$ cat config.mk
export PLATFORM = asap7
export DESIGN_NAME = coin_collector_flat
export DESIGN_NICKNAME = d
export VERILOG_FILES = /design/src/rtl/coin_collector_if.sv /design/src/rtl/coin_collector.sv /design/src/flat_wrapper.sv
export SDC_FILE = /design/constraint.sdc
export NUM_CORES = 1
export LEC_CHECK = 0
export CAP_MARGIN = 20
export CORE_MARGIN = 1
export CORE_UTILIZATION = 68
export CORNER = TC
export CTS_CLUSTER_SIZE = 20
export DETAILED_ROUTE_END_ITERATION = 7
export DONT_BUFFER_PORTS = 1
export PLACE_DENSITY_LB_ADDON = 0.05
export SKIP_CTS_REPAIR_TIMING = 1
export SYNTH_ARGS = -nofsm -noshare
export SYNTH_HDL_FRONTEND = slang
export SYNTH_SLANG_ARGS = --single-unit
$ cat constraint.sdc
# times in ps, capacitances in fF
create_clock -name clk -period 1565 [get_ports clk]
set_input_delay 156.5 -clock clk [delete_from_list [all_inputs] [get_ports clk]]
set_output_delay 156.5 -clock clk [all_outputs]
set_load 2 [all_outputs]
$ cat src/rtl/coin_collector_if.sv
// Bundle between the user panel / vending core side and the coin_collector front end.
// master drives the panel and core-state inputs; slave is the collector itself.
interface coin_collector_if;
    logic       coinValid;
    logic [1:0] coinType;
    logic       itemValid;
    logic [1:0] itemSel;
    logic       cancel;
    logic [1:0] serviceTypeIn;
    logic [1:0] reqNTD_50;
    logic [1:0] reqNTD_10;
    logic [1:0] reqNTD_5;
    logic [1:0] reqNTD_1;
    logic [1:0] reqItemType;
    logic       coinReject;
    logic       refundValid;
    logic [1:0] refundNTD_50;
    logic [1:0] refundNTD_10;
    logic [1:0] refundNTD_5;
    logic [1:0] refundNTD_1;
    logic [7:0] collectedValue;
    logic       busy;
    logic [7:0] txnCount;

    modport master (
        output coinValid, coinType, itemValid, itemSel, cancel, serviceTypeIn,
        input  reqNTD_50, reqNTD_10, reqNTD_5, reqNTD_1, reqItemType, coinReject,
        input  refundValid, refundNTD_50, refundNTD_10, refundNTD_5, refundNTD_1,
        input  collectedValue, busy, txnCount
    );

    modport slave (
        input  coinValid, coinType, itemValid, itemSel, cancel, serviceTypeIn,
        output reqNTD_50, reqNTD_10, reqNTD_5, reqNTD_1, reqItemType, coinReject,
        output refundValid, refundNTD_50, refundNTD_10, refundNTD_5, refundNTD_1,
        output collectedValue, busy, txnCount
    );
endinterface

$ cat src/rtl/coin_collector.sv
// Coin collection front end for the vending core: accumulates coins, drives one request, tracks service.
// Optional idle auto-refund is enabled by defining COIN_IDLE_REFUND_EN.
//
// state     | meaning
// ----------+-----------------------------------------------------------
// COLLECT   | idle / accepting coins, no item chosen
// ARMED     | item latched, accepting coins, waiting for core ON
// DRIVE     | request presented to core, waiting for BUSY or timeout
// WAIT_DONE | core is serving, waiting for OFF to close the transaction
module coin_collector #(
    parameter int TIMEOUT_CYCLES = 63,
    parameter int IDLE_LIMIT     = 200
) (
    input  logic             clk,
    input  logic             reset,
    coin_collector_if.slave  bus
);
    typedef enum logic [1:0] {COLLECT, ARMED, DRIVE, WAIT_DONE} state_t;

    localparam logic [1:0] SVC_OFF  = 2'b00;
    localparam logic [1:0] SVC_ON   = 2'b01;
    localparam logic [1:0] SVC_BUSY = 2'b10;
    localparam logic [7:0] TIMEOUT_LAST = 8'(TIMEOUT_CYCLES - 1);

    if (TIMEOUT_CYCLES < 1 || TIMEOUT_CYCLES > 255) begin : gBadTimeout
        $error("coin_collector: TIMEOUT_CYCLES out of range 1..255");
    end
    if (IDLE_LIMIT < 1 || IDLE_LIMIT > 255) begin : gBadIdle
        $error("coin_collector: IDLE_LIMIT out of range 1..255");
    end

    function automatic logic [7:0] coinValue(input logic [1:0] n50, input logic [1:0] n10,
                                             input logic [1:0] n5, input logic [1:0] n1);
        return 8'd50 * {6'd0, n50} + 8'd10 * {6'd0, n10} + 8'd5 * {6'd0, n5} + {6'd0, n1};
    endfunction

    state_t     state, nState;
    logic [1:0] cnt50, cnt10, cnt5, cnt1;
    logic [1:0] c50, c10, c5, c1;
    logic [1:0] h50, h10, h5, h1;
    logic [1:0] item, nItem;
    logic [7:0] timer, nTimer;
    logic [7:0] txn, nTxn;
    logic       nCoinRej, doRefund, clearHeld;
    logic [1:0] req50, req10, req5, req1, reqItem;
    logic [1:0] ref50, ref10, ref5, ref1;
    logic       coinRej, refValid;
    logic [7:0] value;
`ifdef COIN_IDLE_REFUND_EN
    localparam logic [7:0] IDLE_LAST = 8'(IDLE_LIMIT - 1);
    logic [7:0] idleCnt, nIdle;
`endif

    always_comb begin
        nState    = state;
        nItem     = item;
        nTimer    = timer;
        nTxn      = txn;
        nCoinRej  = 1'b0;
        doRefund  = 1'b0;
        clearHeld = 1'b0;
        c50 = cnt50;
        c10 = cnt10;
        c5  = cnt5;
        c1  = cnt1;
`ifdef COIN_IDLE_REFUND_EN
        nIdle = 8'd0;
`endif
        // a coin that cannot be stored is handed back on the following cycle
        if (bus.coinValid) begin
            if (state == COLLECT || state == ARMED) begin
                case (bus.coinType)
                    2'b00:   if (cnt50 != 2'd3) c50 = cnt50 + 2'd1; else nCoinRej = 1'b1;
                    2'b01:   if (cnt10 != 2'd3) c10 = cnt10 + 2'd1; else nCoinRej = 1'b1;
                    2'b10:   if (cnt5  != 2'd3) c5  = cnt5  + 2'd1; else nCoinRej = 1'b1;
                    default: if (cnt1  != 2'd3) c1  = cnt1  + 2'd1; else nCoinRej = 1'b1;
                endcase
            end else begin
                nCoinRej = 1'b1;
            end
        end

        case (state)
            COLLECT: begin
                if (bus.cancel) begin
                    doRefund = |{c50, c10, c5, c1};
                end else if (bus.itemValid && bus.itemSel != 2'b00) begin
                    nItem  = bus.itemSel;
                    nState = ARMED;
                end
            end
            ARMED: begin
                if (bus.cancel) begin
                    doRefund = 1'b1;
                end else if (bus.itemValid && bus.itemSel == 2'b00) begin
                    nItem  = 2'b00;
                    nState = COLLECT;
                end else begin
                    if (bus.itemValid) nItem = bus.itemSel;
                    if (bus.serviceTypeIn == SVC_ON) begin
                        nState = DRIVE;
                        nTimer = 8'd0;
                    end
                end
            end
            DRIVE: begin
                if (bus.serviceTypeIn == SVC_BUSY) begin
                    clearHeld = 1'b1;
                    nItem     = 2'b00;
                    nState    = WAIT_DONE;
                end else if (timer == TIMEOUT_LAST) begin
                    doRefund = 1'b1;
                end else begin
                    nTimer = timer + 8'd1;
                end
            end
            WAIT_DONE: begin
                if (bus.serviceTypeIn == SVC_OFF) begin
                    nTxn   = txn + 8'd1;
                    nState = COLLECT;
                end
            end
            default: nState = COLLECT;
        endcase

`ifdef COIN_IDLE_REFUND_EN
        if ((state == COLLECT || state == ARMED) && (|{cnt50, cnt10, cnt5, cnt1}) &&
            !bus.coinValid && !bus.itemValid && !bus.cancel) begin
            if (idleCnt == IDLE_LAST) doRefund = 1'b1;
            else                      nIdle    = idleCnt + 8'd1;
        end
`endif

        if (doRefund) begin
            nState = COLLECT;
            nItem  = 2'b00;
        end

        h50 = (doRefund || clearHeld) ? 2'd0 : c50;
        h10 = (doRefund || clearHeld) ? 2'd0 : c10;
        h5  = (doRefund || clearHeld) ? 2'd0 : c5;
        h1  = (doRefund || clearHeld) ? 2'd0 : c1;
    end

    always_ff @(posedge clk) begin
        if (reset) begin
            state    <= COLLECT;
            cnt50    <= 2'd0;
            cnt10    <= 2'd0;
            cnt5     <= 2'd0;
            cnt1     <= 2'd0;
            item     <= 2'b00;
            timer    <= 8'd0;
            txn      <= 8'd0;
            req50    <= 2'd0;
            req10    <= 2'd0;
            req5     <= 2'd0;
            req1     <= 2'd0;
            reqItem  <= 2'b00;
            ref50    <= 2'd0;
            ref10    <= 2'd0;
            ref5     <= 2'd0;
            ref1     <= 2'd0;
            refValid <= 1'b0;
            coinRej  <= 1'b0;
            value    <= 8'd0;
`ifdef COIN_IDLE_REFUND_EN
            idleCnt  <= 8'd0;
`endif
        end else begin
            state    <= nState;
            cnt50    <= h50;
            cnt10    <= h10;
            cnt5     <= h5;
            cnt1     <= h1;
            item     <= nItem;
            timer    <= nTimer;
            txn      <= nTxn;
            req50    <= (nState == DRIVE) ? h50 : 2'd0;
            req10    <= (nState == DRIVE) ? h10 : 2'd0;
            req5     <= (nState == DRIVE) ? h5  : 2'd0;
            req1     <= (nState == DRIVE) ? h1  : 2'd0;
            reqItem  <= (nState == DRIVE) ? nItem : 2'b00;
            ref50    <= doRefund ? c50 : 2'd0;
            ref10    <= doRefund ? c10 : 2'd0;
            ref5     <= doRefund ? c5  : 2'd0;
            ref1     <= doRefund ? c1  : 2'd0;
            refValid <= doRefund;
            coinRej  <= nCoinRej;
            value    <= coinValue(h50, h10, h5, h1);
`ifdef COIN_IDLE_REFUND_EN
            idleCnt  <= nIdle;
`endif
        end
    end

    assign bus.reqNTD_50      = req50;
    assign bus.reqNTD_10      = req10;
    assign bus.reqNTD_5       = req5;
    assign bus.reqNTD_1       = req1;
    assign bus.reqItemType    = reqItem;
    assign bus.coinReject     = coinRej;
    assign bus.refundValid    = refValid;
    assign bus.refundNTD_50   = ref50;
    assign bus.refundNTD_10   = ref10;
    assign bus.refundNTD_5    = ref5;
    assign bus.refundNTD_1    = ref1;
    assign bus.collectedValue = value;
    assign bus.busy           = (state != COLLECT);
    assign bus.txnCount       = txn;
endmodule
$ cat src/flat_wrapper.sv
// flat-port wrapper written by rule: the top's interface ports become plain ports
module coin_collector_flat 
#(
    parameter int TIMEOUT_CYCLES = 63,
    parameter int IDLE_LIMIT     = 200
)
  (clk, reset, bus_coinValid, bus_coinType, bus_itemValid, bus_itemSel, bus_cancel, bus_serviceTypeIn, bus_reqNTD_50, bus_reqNTD_10, bus_reqNTD_5, bus_reqNTD_1, bus_reqItemType, bus_coinReject, bus_refundValid, bus_refundNTD_50, bus_refundNTD_10, bus_refundNTD_5, bus_refundNTD_1, bus_collectedValue, bus_busy, bus_txnCount);
  coin_collector_if bus_i ();
  input  logic clk;
  input  logic reset;
  input wire logic [$bits(bus_i.coinValid)-1:0] bus_coinValid;
  input wire logic [$bits(bus_i.coinType)-1:0] bus_coinType;
  input wire logic [$bits(bus_i.itemValid)-1:0] bus_itemValid;
  input wire logic [$bits(bus_i.itemSel)-1:0] bus_itemSel;
  input wire logic [$bits(bus_i.cancel)-1:0] bus_cancel;
  input wire logic [$bits(bus_i.serviceTypeIn)-1:0] bus_serviceTypeIn;
  output wire logic [$bits(bus_i.reqNTD_50)-1:0] bus_reqNTD_50;
  output wire logic [$bits(bus_i.reqNTD_10)-1:0] bus_reqNTD_10;
  output wire logic [$bits(bus_i.reqNTD_5)-1:0] bus_reqNTD_5;
  output wire logic [$bits(bus_i.reqNTD_1)-1:0] bus_reqNTD_1;
  output wire logic [$bits(bus_i.reqItemType)-1:0] bus_reqItemType;
  output wire logic [$bits(bus_i.coinReject)-1:0] bus_coinReject;
  output wire logic [$bits(bus_i.refundValid)-1:0] bus_refundValid;
  output wire logic [$bits(bus_i.refundNTD_50)-1:0] bus_refundNTD_50;
  output wire logic [$bits(bus_i.refundNTD_10)-1:0] bus_refundNTD_10;
  output wire logic [$bits(bus_i.refundNTD_5)-1:0] bus_refundNTD_5;
  output wire logic [$bits(bus_i.refundNTD_1)-1:0] bus_refundNTD_1;
  output wire logic [$bits(bus_i.collectedValue)-1:0] bus_collectedValue;
  output wire logic [$bits(bus_i.busy)-1:0] bus_busy;
  output wire logic [$bits(bus_i.txnCount)-1:0] bus_txnCount;
  assign bus_i.coinValid = bus_coinValid;
  assign bus_i.coinType = bus_coinType;
  assign bus_i.itemValid = bus_itemValid;
  assign bus_i.itemSel = bus_itemSel;
  assign bus_i.cancel = bus_cancel;
  assign bus_i.serviceTypeIn = bus_serviceTypeIn;
  assign bus_reqNTD_50 = bus_i.reqNTD_50;
  assign bus_reqNTD_10 = bus_i.reqNTD_10;
  assign bus_reqNTD_5 = bus_i.reqNTD_5;
  assign bus_reqNTD_1 = bus_i.reqNTD_1;
  assign bus_reqItemType = bus_i.reqItemType;
  assign bus_coinReject = bus_i.coinReject;
  assign bus_refundValid = bus_i.refundValid;
  assign bus_refundNTD_50 = bus_i.refundNTD_50;
  assign bus_refundNTD_10 = bus_i.refundNTD_10;
  assign bus_refundNTD_5 = bus_i.refundNTD_5;
  assign bus_refundNTD_1 = bus_i.refundNTD_1;
  assign bus_collectedValue = bus_i.collectedValue;
  assign bus_busy = bus_i.busy;
  assign bus_txnCount = bus_i.txnCount;
  coin_collector #(.TIMEOUT_CYCLES(TIMEOUT_CYCLES), .IDLE_LIMIT(IDLE_LIMIT)) u_core (.clk(clk), .reset(reset), .bus(bus_i));
endmodule
# [Word level (Yosys, flattened, before mapping)]
# Cells that the tools add are included.
# Widths: inputs -> output; s select.
[word_totals] reg_bits=56 in_bits=11 output_inout_bits=37 wordCells=127
[classes] bitwise_logic=3 eq_ne=18 n_reduce_logical=18 n_mul=3 mux=56 n_addsub=9
[op_table] operator="$mux 2" count=35
[op_table] operator="$mux 8" count=5
[op_table] operator="$ne 2x2->1 const B" count=9
[op_table] operator="$add 8x1->8 const B" count=2
[op_table] operator="$pmux 8 s2" count=1
[op_table] operator="$mux 1" count=11
[op_table] operator="$eq 2x2->1 const B" count=5
[op_table] operator="$mul 3x2->5 const A" count=2
[op_table] operator="$add 2x1->2 const B" count=4
[op_table] operator="$add 8x2->8" count=1
[op_table] operator="$add 8x5->8" count=1
[op_table] operator="$add 8x6->8" count=1
[op_table] operator="$eq 8x6->1 const B" count=1
[op_table] operator="$logic_not 2->1" count=4
[op_table] operator="$pmux 2 s4" count=1
[op_table] operator="$reduce_or 8->1" count=1
[op_table] operator="$mul 5x2->7 const A" count=1
[op_table] operator="$eq 2x1->1 const B" count=3
[op_table] operator="$pmux 1 s3" count=2
[op_table] operator="$pmux 2 s3" count=1
[op_table] operator="$reduce_and 6->1" count=1
[op_table] operator="$reduce_bool 2->1" count=3
[op_table] operator="$reduce_or 2->1" count=3
[op_table] operator="$not 1->1" count=3
[op_table] operator="4 further kinds" count=6

# [Longest topological paths before layout]
# Gate-level depths: netlist (run 1).
[logic_depth] depth_word=14 depth_mapped=15

# [Worst setup path after synthesis (run 1)]
# OpenSTA, ideal clock, no wires.
[synth_timing] path_type="input port to flip-flop" start="input bus_serviceTypeIn[1]" end="register u_core.value[7] (netlist: u_core.bus.collectedValue[7])" stages=14 path_slack_ps=935.9 n_path_buf=0 arrival_ps=612.3 path_cell_list="INVx1 -> OA211x2 -> AO32x2 -> NOR3x1 -> AND3x1 -> FAx1 -> AO211x2 -> OR4x1 -> INVx1 -> FAx1 -> OA211x2 -> OA31x2 -> NAND3x1 -> AND2x2"
[synth_between] elab_chain_cells=9 word_cells_on_any_way=16
[synth_lines] element="start: declaration" line_no="flat_wrapper.sv:16" rtl="input wire logic [$bits(bus_i.serviceTypeIn)-1:0] bus_serviceTypeIn;"
[synth_lines] element="$eq 2x2->1 *" line_no="coin_collector.sv:107" rtl="if (bus.serviceTypeIn == SVC_BUSY) begin"
[synth_lines] element="$mux 1" line_no="coin_collector.sv:107"
[synth_lines] element="$pmux 1 s3 or $mux 1 (tied branches)" line_no="coin_collector.sv:83" rtl="case (state)"
[synth_lines] element="$logic_or 1x1->1 *"
[synth_lines] element="$mux 2, on equally long branches" line_no="coin_collector.sv:139, coin_collector.sv:140"
[synth_lines] element="$mul 5x2->7 or $mul 3x2->5 (tied branches)" line_no="coin_collector.sv:34" rtl="return 8'd50 * {6'd0, n50} + 8'd10 * {6'd0, n10} + 8'd5 * {6'd0, n5} + {6'd0, n1};"
[synth_lines] element="$add 8x6->8" line_no="coin_collector.sv:34"
[synth_lines] element="$add 8x5->8" line_no="coin_collector.sv:34"
[synth_lines] element="$add 8x2->8 *" line_no="coin_collector.sv:34"
[synth_lines] element="end signal: assignment" line_no="coin_collector.sv:190" rtl="value <= coinValue(h50, h10, h5, h1);"
[synth_lines] element="end: declaration" line_no="coin_collector.sv:48" rtl="logic [7:0] value;"
# Every way passes the cells marked *; elsewhere a longest branch is shown, timed or not.
# A chain may end at the register's enable or synchronous reset.

# [Final worst setup path (run 1)]
[layout_timing] start="register u_core.state[1]" end="register u_core.value[7] (netlist: u_core.bus.collectedValue[7])"
[layout_between] elab_chain_cells=13 word_cells_on_any_way=27
[layout_lines] element="start: declaration" line_no="coin_collector.sv:37" rtl="state_t state, nState;"
[layout_lines] element="start signal: assignment" line_no="coin_collector.sv:171" rtl="state <= nState;"
[layout_lines] element="$eq 2x1->1 or $logic_not 2->1 (tied branches)" line_no="coin_collector.sv:71, coin_collector.sv:83"
[layout_lines] element="$logic_or 1x1->1" line_no="coin_collector.sv:71" rtl="if (state == COLLECT || state == ARMED) begin"
[layout_lines] element="$mux 2" line_no="coin_collector.sv:71"
[layout_lines] element="$mux 2" line_no="coin_collector.sv:70" rtl="if (bus.coinValid) begin"
[layout_lines] element="$reduce_or 8->1" line_no="coin_collector.sv:86" rtl="doRefund = |{c50, c10, c5, c1};"
[layout_lines] element="$mux 1" line_no="coin_collector.sv:85" rtl="if (bus.cancel) begin"
[layout_lines] element="$pmux 1 s3" line_no="coin_collector.sv:83"
[layout_lines] element="$logic_or 1x1->1"
[layout_lines] element="$mux 2, on equally long branches" line_no="coin_collector.sv:139, coin_collector.sv:140"
[layout_lines] element="$mul 5x2->7 or $mul 3x2->5 (tied branches)" line_no="coin_collector.sv:34"
[layout_lines] element="$add 8x6->8" line_no="coin_collector.sv:34"
[layout_lines] element="$add 8x5->8" line_no="coin_collector.sv:34"
[layout_lines] element="$add 8x2->8 *" line_no="coin_collector.sv:34"
# Marks and branches as above.

==> flow_metrics.py, run 1 <==
metrics = {
    "yosys": {
        "seq_area_frac_synth": 0.3877,
        "syn_avg_cell_area_um2": 0.1269,
        "synth_fa_ha_area_frac": 0.03219,
        "yosys.area.top_type": "DFFHQNx1",
        "postSynthRegisterBits": 56,
        "synth_largest_type_area_fraction": 0.3877,
        "netlist_area_um2": 42.12,
        "fraction_of_synthesized_cell_area_in_xor_and_xnor_cells": 0.05019,
        "yosys_warning_total": 1,
        "asyncSetResetFlopFracSynth": 0,
        "ys.flop_type": "DFFHQNx1",
        "synth_cell_types": 40,
        "syn_inst": 332,
        "synthesis.nets": 347,
        "synth_comb_area_leader": "simple AND/OR/NAND/NOR gates",
        "compound_gate_portion_of_the_synthesized_area": 0.1246,
        "post_synth_main_area_contributors": "DFFHQNx1, AND3x1, INVx1",
        "post_synth_and_or_nand_nor_area_fraction": 0.3091,
    },
    "global_routing": {
        "grt_util_m2": 0.1853,
        "grt_busiest_layer": "M2",
        "grt_start_max_net_pins": 32,
        "grt_use_total": 0.08469,
        "grt_util_m3": 0.1657,
        "m4_usage": 0.03721,
        "grt_first_pass_wirelength_um": 1093,
        "grt-ovfl-total": 0,
        "first_global_vias": 2471,
    },
    "placement": {
        "finalWeightedCongestion": 0.5270,
        "place.detailed.hpwl_um": 506.5,
        "dp_cells": 375,
        "io_buffer_count": 0,
    },
    "power_and_ir_drop": {
        "static-leakage-power_nw": 38.51,
        "p_total_mw": 0.07899,
        "cell_internal_pwr_mw": 0.05771,
        "worst_ir_drop_on_vdd_uv": 500.4,
        "share_clk_of_total_power": 0.319,
        "powerDensity_nw_per_um2": 1806,
        "total_switching_power_mw": 0.02124,
        "pwr-share-seq": 0.556,
        "switching_share": 0.2689,
        "share_comb_of_total_power": 0.125,
    },
    "die": {
        "die_x_um": 9.870,
        "initial_core_util": 0.7116,
        "dieHeight_um": 9.870,
        "row_count": 28,
        "fp.coreArea_um2": 59.19,
        "floorplan.io_pins": 48,
        "die_area_um2": 97.42,
    },
    "detailed_routing": {
        "routed-wl-m3_um": 313,
        "route.m4.wl_um": 77,
        "routedWlPerCell_um": 1.708,
        "antenna_left": 0,
        "totalWireLength_um": 654,
        "routedLengthm2_um": 241,
        "post_drt_via_cell_ratio": 6.734,
        "detail_route.drc_violations": 0,
        "drtIter0Drc": 48,
        "vias": 2579,
        "first_pass_iters": 3,
    },
    "sta": {
        "timing.max_slew.rel_slack": 0.3462,
        "worst_clock_skew_ps": 8.467,
        "slew_violations": 0,
        "period_utilization_post_route": 0.4359,
        "finalHoldViolations": 0,
        "max_freq_mhz": 1466,
        "final.min_clock_period_ps": 682.2,
        "tightestPinTransition_ps": 209.2,
        "setup_violations": 0,
        "hold_slack_ps": 66.01,
        "rsz_0062_raised_after_global_routing": "no",
        "totalNegativeSetupSlack_ps": 0,
    },
    "critical_path": {
        "timing.reg2reg.setup_slack_ps": 883,
        "r2r.worst_path.cells": 14,
        "rr_endpoint": "u_core.bus.collectedValue[7]",
        "setup.worst_path.end_class": "flip-flop",
        "critical_path.max_fanout": 19,
        "crit_type": "reg2reg",
        "timing.rr.start": "u_core.state[1]",
        "worst_setup_path_startpoint": "u_core.state[1]",
        "timing.critical_path.required_ps": 1615,
        "worst-endpoint-arrival_ps": 733,
        "start_kind": "flip-flop",
    },
    "clock_network": {
        "max-clock-path-buffers": 2,
        "cts_sinks": 56,
        "clk-insertion-delay-late_ps": 62,
        "clock_tree.root_cell": "BUFx2",
        "cts.clk_slew.worst_paths_ps": 52,
        "cts-buffers-inserted": 5,
        "h-tree-depth": 2,
        "cts_tree": "done",
    },
    "run_status": {
        "status": "finished, final reports clean",
    },
    "final_layout": {
        "layout.nets": 341,
        "flow.area_growth_from_synthesis_pct": 3.841,
        "drive_above_1_share": 0.2294,
        "layoutNonFillerInstCount": 383,
        "post-route-util": 0.7389,
        "diodes": 0,
    },
    "hold_path": {
        "min_to": "u_core.timer[2]",
        "worstHoldPathCells": 1,
        "hp-start": "u_core.timer[2]",
        "worst_hold_path_type": "reg2reg",
    },
    "job": {
        "drv_cap": 0,
    },
}
-- sequential cells by signal, summed over array words and instances, names as in the netlist --
| signal | flops |
|---|---|
| u_core.bus.refundNTD_1 | 2 |
| u_core.cnt50 | 2 |
| u_core.bus.reqNTD_10 | 2 |
| u_core.item | 2 |
| u_core.bus.reqNTD_1 | 2 |
| u_core.bus.refundNTD_10 | 2 |
| u_core.bus.reqNTD_5 | 2 |
| u_core.cnt10 | 2 |
| u_core.timer | 8 |
| u_core.bus.refundNTD_5 | 2 |
| u_core.cnt1 | 2 |
| u_core.state | 2 |
| u_core.bus.txnCount | 8 |
| u_core.bus.collectedValue | 8 |
| u_core.bus.reqItemType | 2 |
| u_core.bus.refundValid | 1 |
| u_core.bus.coinReject | 1 |
| u_core.bus.refundNTD_50 | 2 |
| u_core.bus.reqNTD_50 | 2 |
| u_core.cnt5 | 2 |
-- metal layers --
metal,part of all wire,vias to the layer above
M7,0,-
M6,0,0
M5,0.034,0
M4,0.12,27
M3,0.48,152
M2,0.37,1331
M1,-,1069
-- worst max-delay path, stage by stage, from the launching register on --
cell	delay (ps)
DFFHQNx1	109
INVx1	38
OA211x2	49
AO32x2	44
NOR3x1	70
AND3x1	55
FAx1	69
AO211x2	35
OR4x1	46
INVx1	18
FAx1	28
OA211x2	39
OA31x2	29
NAND3x1	18
AND2x2	22
-- stage by stage --
stage	setup slack, ps	area, um^2
after floorplan	935.9	42.12
after global placement	888.2	42.50
after detailed placement	879.3	42.50
after CTS	884.7	43.74
after global routing	861.3	43.74
final	882.8	43.74
-- power groups by stage --
stage,clock [mW],sequential (mW),combinational (mW)
2_1_floorplan,0,0.0456,0.0102
3_3_place_gp,0,0.0459,0.00981
3_5_place_dp,0,0.0459,0.00988
4_1_cts,0.0255,0.0439,0.00990
5_1_grt,0.0265,0.0440,0.0104
6_report,0.0252,0.0439,0.00989
-- logic make-up (layout without fill, tap and decap cells) --
group,after synthesis,count (layout)
adders and majority gates,8,8
buffers and inverters,77,72
AOI/OAI and AO/OA,42,42
xor gates and xnor gates,13,13
DFF,56,56
and+or+nand+nor,136,136
-- placed cells by master (no fill, tap or decap), types with 2 or more instances in the layout --
cell and instances:
AO221x2 2, OA211x2 4, NAND2x1 11, NAND3x1 4, AND3x1 39, FAx1 4
OR4x1 9, INVx1 64, OR3x1 14, OR2x2 6, OR5x1 2, DFFHQNx1 56
XNOR2x1 2, NAND2x2 4, XOR2x2 4, XNOR2x2 7, NOR2x1 9, NOR3x1 2
MAJx2 3, OA31x2 4, AOI21x1 3, BUFx2 5, AND2x2 24, AND5x1 3
AO21x1 11, OA21x2 2, AND4x1 6, OAI21x1 10
-- synth_stat cells (6+ instances only) --
master and n:
BUFx2 8, OR4x1 9, OAI21x1 10, NAND2x1 11, NOR2x1 9, AO21x1 11
OR2x2 6, XNOR2x2 7, DFFHQNx1 56, AND2x2 24, INVx1 64, OR3x1 14
AND3x1 39, AND4x1 6
-- how the worst max path moves through the flow --
stage | slack, ps | to | depth (start not counted)
after floorplan | 936 | u_core.bus.collectedValue[7] | 14
after global placement | 888 | u_core.bus.collectedValue[7] | 14
after detailed placement | 879 | u_core.bus.collectedValue[7] | 14
after CTS | 885 | u_core.bus.collectedValue[7] | 14
after global routing | 861 | u_core.bus.collectedValue[7] | 14
final | 883 | u_core.bus.collectedValue[7] | 14
-- final cells by class --
type                            count  area, um^2
Clock inverter                      2      0.4374
Multi-Input combinational cell    199       21.74
Tap cell                           56       1.633
Clock buffer                        6      0.8019
Inverter                           64       2.799
Fill cell                         316       15.45
Sequential cell                    56       16.33
No activity file was read; power rests on OpenSTA's default activity.
==> inputs of run 2 (changes only) <==
Settings changed: CORE_UTILIZATION 68 to 57.
Clock period 1565 ps to 570 ps, I/O delays scaled along.
==> flow_metrics.py, run 2 (synthesis gave the netlist of run 1 again) <==
metrics = {
    "run_status": {
        "status": "finished, final reports clean",
    },
    "hold_path": {
        "worst_hold_path_type": "in2reg",
    },
    "final_layout": {
        "flow.area_growth_from_synthesis_pct": 6.160,
        "layout.nets": 357,
        "post-route-util": 0.6262,
        "drive_above_1_share": 0.2711,
        "fillerInstances": 377,
        "layout.cells.most_common_list": "INVx1, DFFHQNx1, AND3x1",
        "diodes": 0,
        "mostFrequentLayoutCell": "INVx1",
    },
    "clock_network": {
        "cts_tree": "done",
        "h-tree-depth": 2,
        "max-clock-path-buffers": 2,
        "cts_sinks": 56,
        "cts.clk_slew.worst_paths_ps": 51,
        "cts-buffers-inserted": 5,
        "clk-insertion-delay-late_ps": 60,
        "clock_tree.root_cell": "BUFx2",
    },
    "power_and_ir_drop": {
        "static-leakage-power_nw": 40.52,
        "worst_ir_drop_on_vdd_uv": 1411,
        "p_total_mw": 0.2009,
        "powerDensity_nw_per_um2": 4493,
    },
    "critical_path": {
        "timing.rr.start": "u_core.cnt50[1]",
        "timing.reg2reg.setup_slack_ps": 18,
        "critical_path.max_fanout": 6,
        "crit_path_end": "u_core.bus.collectedValue[7]",
        "worst-endpoint-arrival_ps": 601,
        "crit_type": "reg2reg",
        "start_kind": "flip-flop",
        "r2r.worst_path.cells": 15,
        "timing.critical_path.required_ps": 619,
        "setup.worst_path.end_class": "flip-flop",
        "rr_endpoint": "u_core.bus.collectedValue[7]",
        "worst_setup_path_startpoint": "u_core.cnt50[1]",
    },
    "sta": {
        "totalNegativeSetupSlack_ps": 0,
        "max_freq_mhz": 1812,
        "final.min_clock_period_ps": 551.8,
        "hold_slack_ps": 3.099,
        "tightestPinTransition_ps": 214.4,
        "worst_clock_skew_ps": 6.983,
        "finalWorstSetupSlack_ps": 18.18,
        "setup_violations": 0,
        "timing.max_slew.rel_slack": 0.3300,
        "slew_violations": 0,
        "finalHoldViolations": 0,
        "period_utilization_post_route": 0.9681,
        "rsz_0062_raised_after_global_routing": "no",
    },
    "global_routing": {
        "grt_use_total": 0.07838,
        "first_global_vias": 2583,
        "grt-ovfl-total": 0,
        "grt_start_max_net_pins": 32,
        "grt_first_pass_wirelength_um": 1139,
    },
    "detailed_routing": {
        "routedWlPerCell_um": 1.753,
        "post_drt_via_cell_ratio": 6.748,
        "detail_route.drc_violations": 0,
        "vias": 2733,
        "first_pass_iters": 4,
        "drtIter0Drc": 41,
        "totalWireLength_um": 710,
        "antenna_left": 0,
    },
    "placement": {
        "place.detailed.hpwl_um": 553.1,
        "post-place-ws_ps": 9.678,
        "finalWeightedCongestion": 0.5686,
        "io_buffer_count": 0,
    },
    "die": {
        "die_area_um2": 112.3,
        "dieHeight_um": 10.60,
        "floorplan.io_pins": 48,
        "initial_core_util": 0.5898,
        "die_x_um": 10.60,
        "row_count": 31,
        "fp.coreArea_um2": 71.41,
    },
    "job": {
        "drv_cap": 0,
    },
}
## run 2: cell types whose count changed in the layout (fill, tap and decap cells not counted)
cell | before | now
AND3x1 | 39 | 37
AND3x2 | 0 | 2
CKINVDCx5p33 | 1 | 0
BUFx24 | 1 | 0
INVx3 | 0 | 1
BUFx2 | 5 | 7
BUFx3 | 0 | 15
## run 2: per-layer routing
layer,wire (um),track usage
M2,248,0.1644
M6,1,0
M5,29,0.02152
M7,0,0
M3,345,0.1629
M4,85,0.03266
## run 2: worst min path at each step
stage | startpoint | to | slack (ps) | cells after the start
finish | reset | u_core.bus.collectedValue[6] | 3 | 2
floorplan | u_core.timer[2] | u_core.timer[2] | 65 | 1
CTS | reset | u_core.bus.collectedValue[2] | -21 | 1
detailed placement | reset | u_core.bus.collectedValue[2] | 54 | 1
global route | bus_coinValid | u_core.bus.coinReject | 0.4 | 1
global placement | reset | u_core.bus.collectedValue[2] | 54 | 1
## run 2: final cells by class
cell class	count	area, um^2	area share
clock buffers	6	0.4374	0.009782
clock inverters	2	0.1895	0.004239
inverters	64	2.799	0.06260
multi-input cells	199	21.77	0.4868
flip-flops and latches	56	16.33	0.3652
well taps	62	1.808	0.04043
repair buffers	16	1.385	0.03097
## run 2: stage by stage
step / area (um^2) / instances
after global placement: 43.65 / 392
after global routing: 44.72 / 405
after detailed placement: 43.65 / 392
after CTS: 44.28 / 400
final: 44.72 / 405
after floorplan: 42.14 / 332
## run 2: critical path: stages (launching register included)
cell	delay [ps]
DFFHQNx1	75
AND4x1	35
AND5x1	42
AOI211x1	30
NOR3x1	34
AND3x2	40
FAx1	42
BUFx3	25
AO211x2	23
OR4x1	41
INVx1	18
FAx1	27
OA211x2	39
OA31x2	30
NAND3x1	17
AND2x2	22
## run 2: power by group
group	leakage (nW)	switching, mW	internal [mW]
clock	0.639	0.0366	0.0128
sequential	12.3	0.00113	0.119
combinational	27.6	0.0185	0.0132
==> inputs of run 3 (changes only) <==
Settings changed: CAP_MARGIN 20 to default, PLACE_DENSITY from default to 0.81, PLACE_DENSITY_LB_ADDON 0.05 to default.
==> flow_metrics.py, run 3 (synthesis gave the netlist of run 1 again) <==
metrics = {
    "run_status": {
        "status": "finished, final reports clean",
    },
    "die": {
        "dieHeight_um": 10.60,
        "row_count": 31,
        "fp.coreArea_um2": 71.41,
        "die_area_um2": 112.3,
        "initial_core_util": 0.5898,
        "floorplan.io_pins": 48,
        "die_x_um": 10.60,
    },
    "critical_path": {
        "critical_path.max_fanout": 7,
        "crit_path_max_incr_delay_ps": 68,
        "critical_path_s_slowest_cell": "DFFHQNx1",
        "critical_path.cell_chain": "INVx1 -> OA211x2 -> AO32x2 -> NOR3x1 -> AND3x2 -> FAx1 -> AO211x2 -> OR4x1 -> INVx1 -> FAx1 -> OA211x2 -> OA31x2 -> NAND3x1 -> AND2x2",
        "setup.worst_path.end_class": "flip-flop",
        "start_kind": "flip-flop",
        "cpLargestDelayFamily": "compound AO/OA/AOI/OAI gates",
        "worst-path-buf-inv": 2,
        "crit_type": "reg2reg",
        "timing.critical_path.required_ps": 620,
        "worst-endpoint-arrival_ps": 608,
    },
    "sta": {
        "hold_slack_ps": 6.584,
        "period_utilization_post_route": 0.9777,
        "timing.max_slew.rel_slack": 0.3480,
        "tightestPinTransition_ps": 208.6,
        "totalNegativeSetupSlack_ps": 0,
        "setup_violations": 0,
        "slew_violations": 0,
        "finalHoldViolations": 0,
        "max_freq_mhz": 1794,
        "final.min_clock_period_ps": 557.3,
        "worst_clock_skew_ps": 8.818,
    },
    "detailed_routing": {
        "routed-wl-m3_um": 333,
        "totalWireLength_um": 698,
        "first_pass_iters": 4,
        "vias": 2746,
        "detail_route.drc_violations": 0,
        "route.m4.wl_um": 85,
        "drtIter0Drc": 62,
        "routedLengthm2_um": 253,
        "post_drt_via_cell_ratio": 6.747,
        "antenna_left": 0,
        "routedWlPerCell_um": 1.715,
    },
    "final_layout": {
        "drive_above_1_share": 0.2725,
        "layout.cells.most_common_list": "INVx1, DFFHQNx1, AND3x1",
        "layoutNonFillerInstCount": 407,
        "diodes": 0,
        "layout.nets": 359,
        "fillerInstances": 386,
        "flow.area_growth_from_synthesis_pct": 6.922,
        "mostFrequentLayoutCell": "INVx1",
    },
    "global_routing": {
        "grt_use_total": 0.07760,
        "grt-ovfl-total": 0,
        "grt_util_m3": 0.1562,
        "grt_busiest_layer": "M2",
        "grt_util_m2": 0.1669,
        "first_global_vias": 2564,
        "grt_first_pass_wirelength_um": 1136,
        "m4_usage": 0.03520,
        "grt_start_max_net_pins": 32,
    },
    "clock_network": {
        "max-clock-path-buffers": 2,
        "h-tree-depth": 2,
        "cts.clk_slew.worst_paths_ps": 52,
        "cts-buffers-inserted": 5,
        "cts_sinks": 56,
        "clock_tree.root_cell": "BUFx2",
        "cts_tree": "done",
        "clk-insertion-delay-late_ps": 63,
    },
    "placement": {
        "finalWeightedCongestion": 0.5721,
        "dp_cells": 394,
        "place.detailed.hpwl_um": 543.1,
        "io_buffer_count": 0,
    },
    "power_and_ir_drop": {
        "static-leakage-power_nw": 41.10,
        "worst_ir_drop_on_vdd_uv": 1262,
        "powerDensity_nw_per_um2": 4656,
    },
    "hold_path": {
        "worst_hold_path_type": "in2reg",
    },
    "job": {
        "drv_cap": 0,
    },
}
run 3: cell count changes in the layout (fill, tap and decap cells not counted), sizes merged:
| cell | delta |
|---|---|
| BUF | +2 |
run 3: routing by layer:
layer,up-vias,part of all wire
M7,-,0
M3,168,0.48
M1,1105,-
M5,0,0.036
M6,0,0
M2,1447,0.36
M4,26,0.12
run 3: path summary, 6_finish.rpt:
path,from,endpoint,slack (ps),cells past startpoint
setup / recovery,u_core.state[1],u_core.bus.collectedValue[7],13,14
hold / removal,bus_coinValid,u_core.bus.coinReject,7,1
setup reg to reg,u_core.state[1],u_core.bus.collectedValue[7],13,14
hold reg to reg,u_core.timer[6],u_core.timer[6],66,2
run 3: final cells by class:
| cell class | count | area (um^2) | area share |
|---|---|---|---|
| Timing Repair Buffer | 18 | 1.560 | 0.03464 |
| Multi-Input combinational cell | 199 | 21.75 | 0.4830 |
| Inverter | 64 | 2.799 | 0.06216 |
| Sequential cell | 56 | 16.33 | 0.3626 |
| Tap cell | 62 | 1.808 | 0.04014 |
| Clock buffer | 6 | 0.5686 | 0.01263 |
| Clock inverter | 2 | 0.2187 | 0.004856 |
run 3: power breakdown:
| group | leakage, nW | total (mW) | internal, mW | switching (mW) |
|---|---|---|---|---|
| Clock | 0.929 | 0.0577 | 0.0190 | 0.0387 |
| Combinational | 27.9 | 0.0322 | 0.0136 | 0.0186 |
| Sequential | 12.3 | 0.120 | 0.119 | 0.00108 |
| Total | 41.1 | 0.210 | 0.151 | 0.0585 |
run 3: metrics by stage:
| step | utilization | setup slack, ps | instance area [um^2] | power (mW) |
|---|---|---|---|---|
| 2_1_floorplan | - | 0.2192 | 42.14 | 0.1532 |
| 3_3_place_gp | 0.6137 | 31.88 | 43.83 | 0.1554 |
| 3_5_place_dp | 0.6137 | 20.14 | 43.83 | 0.1556 |
| 4_1_cts | 0.6247 | 9.555 | 44.61 | 0.2090 |
| 5_1_grt | 0.6307 | -1.563 | 45.04 | 0.2154 |
| 6_report | 0.6307 | 12.74 | 45.04 | 0.2097 |
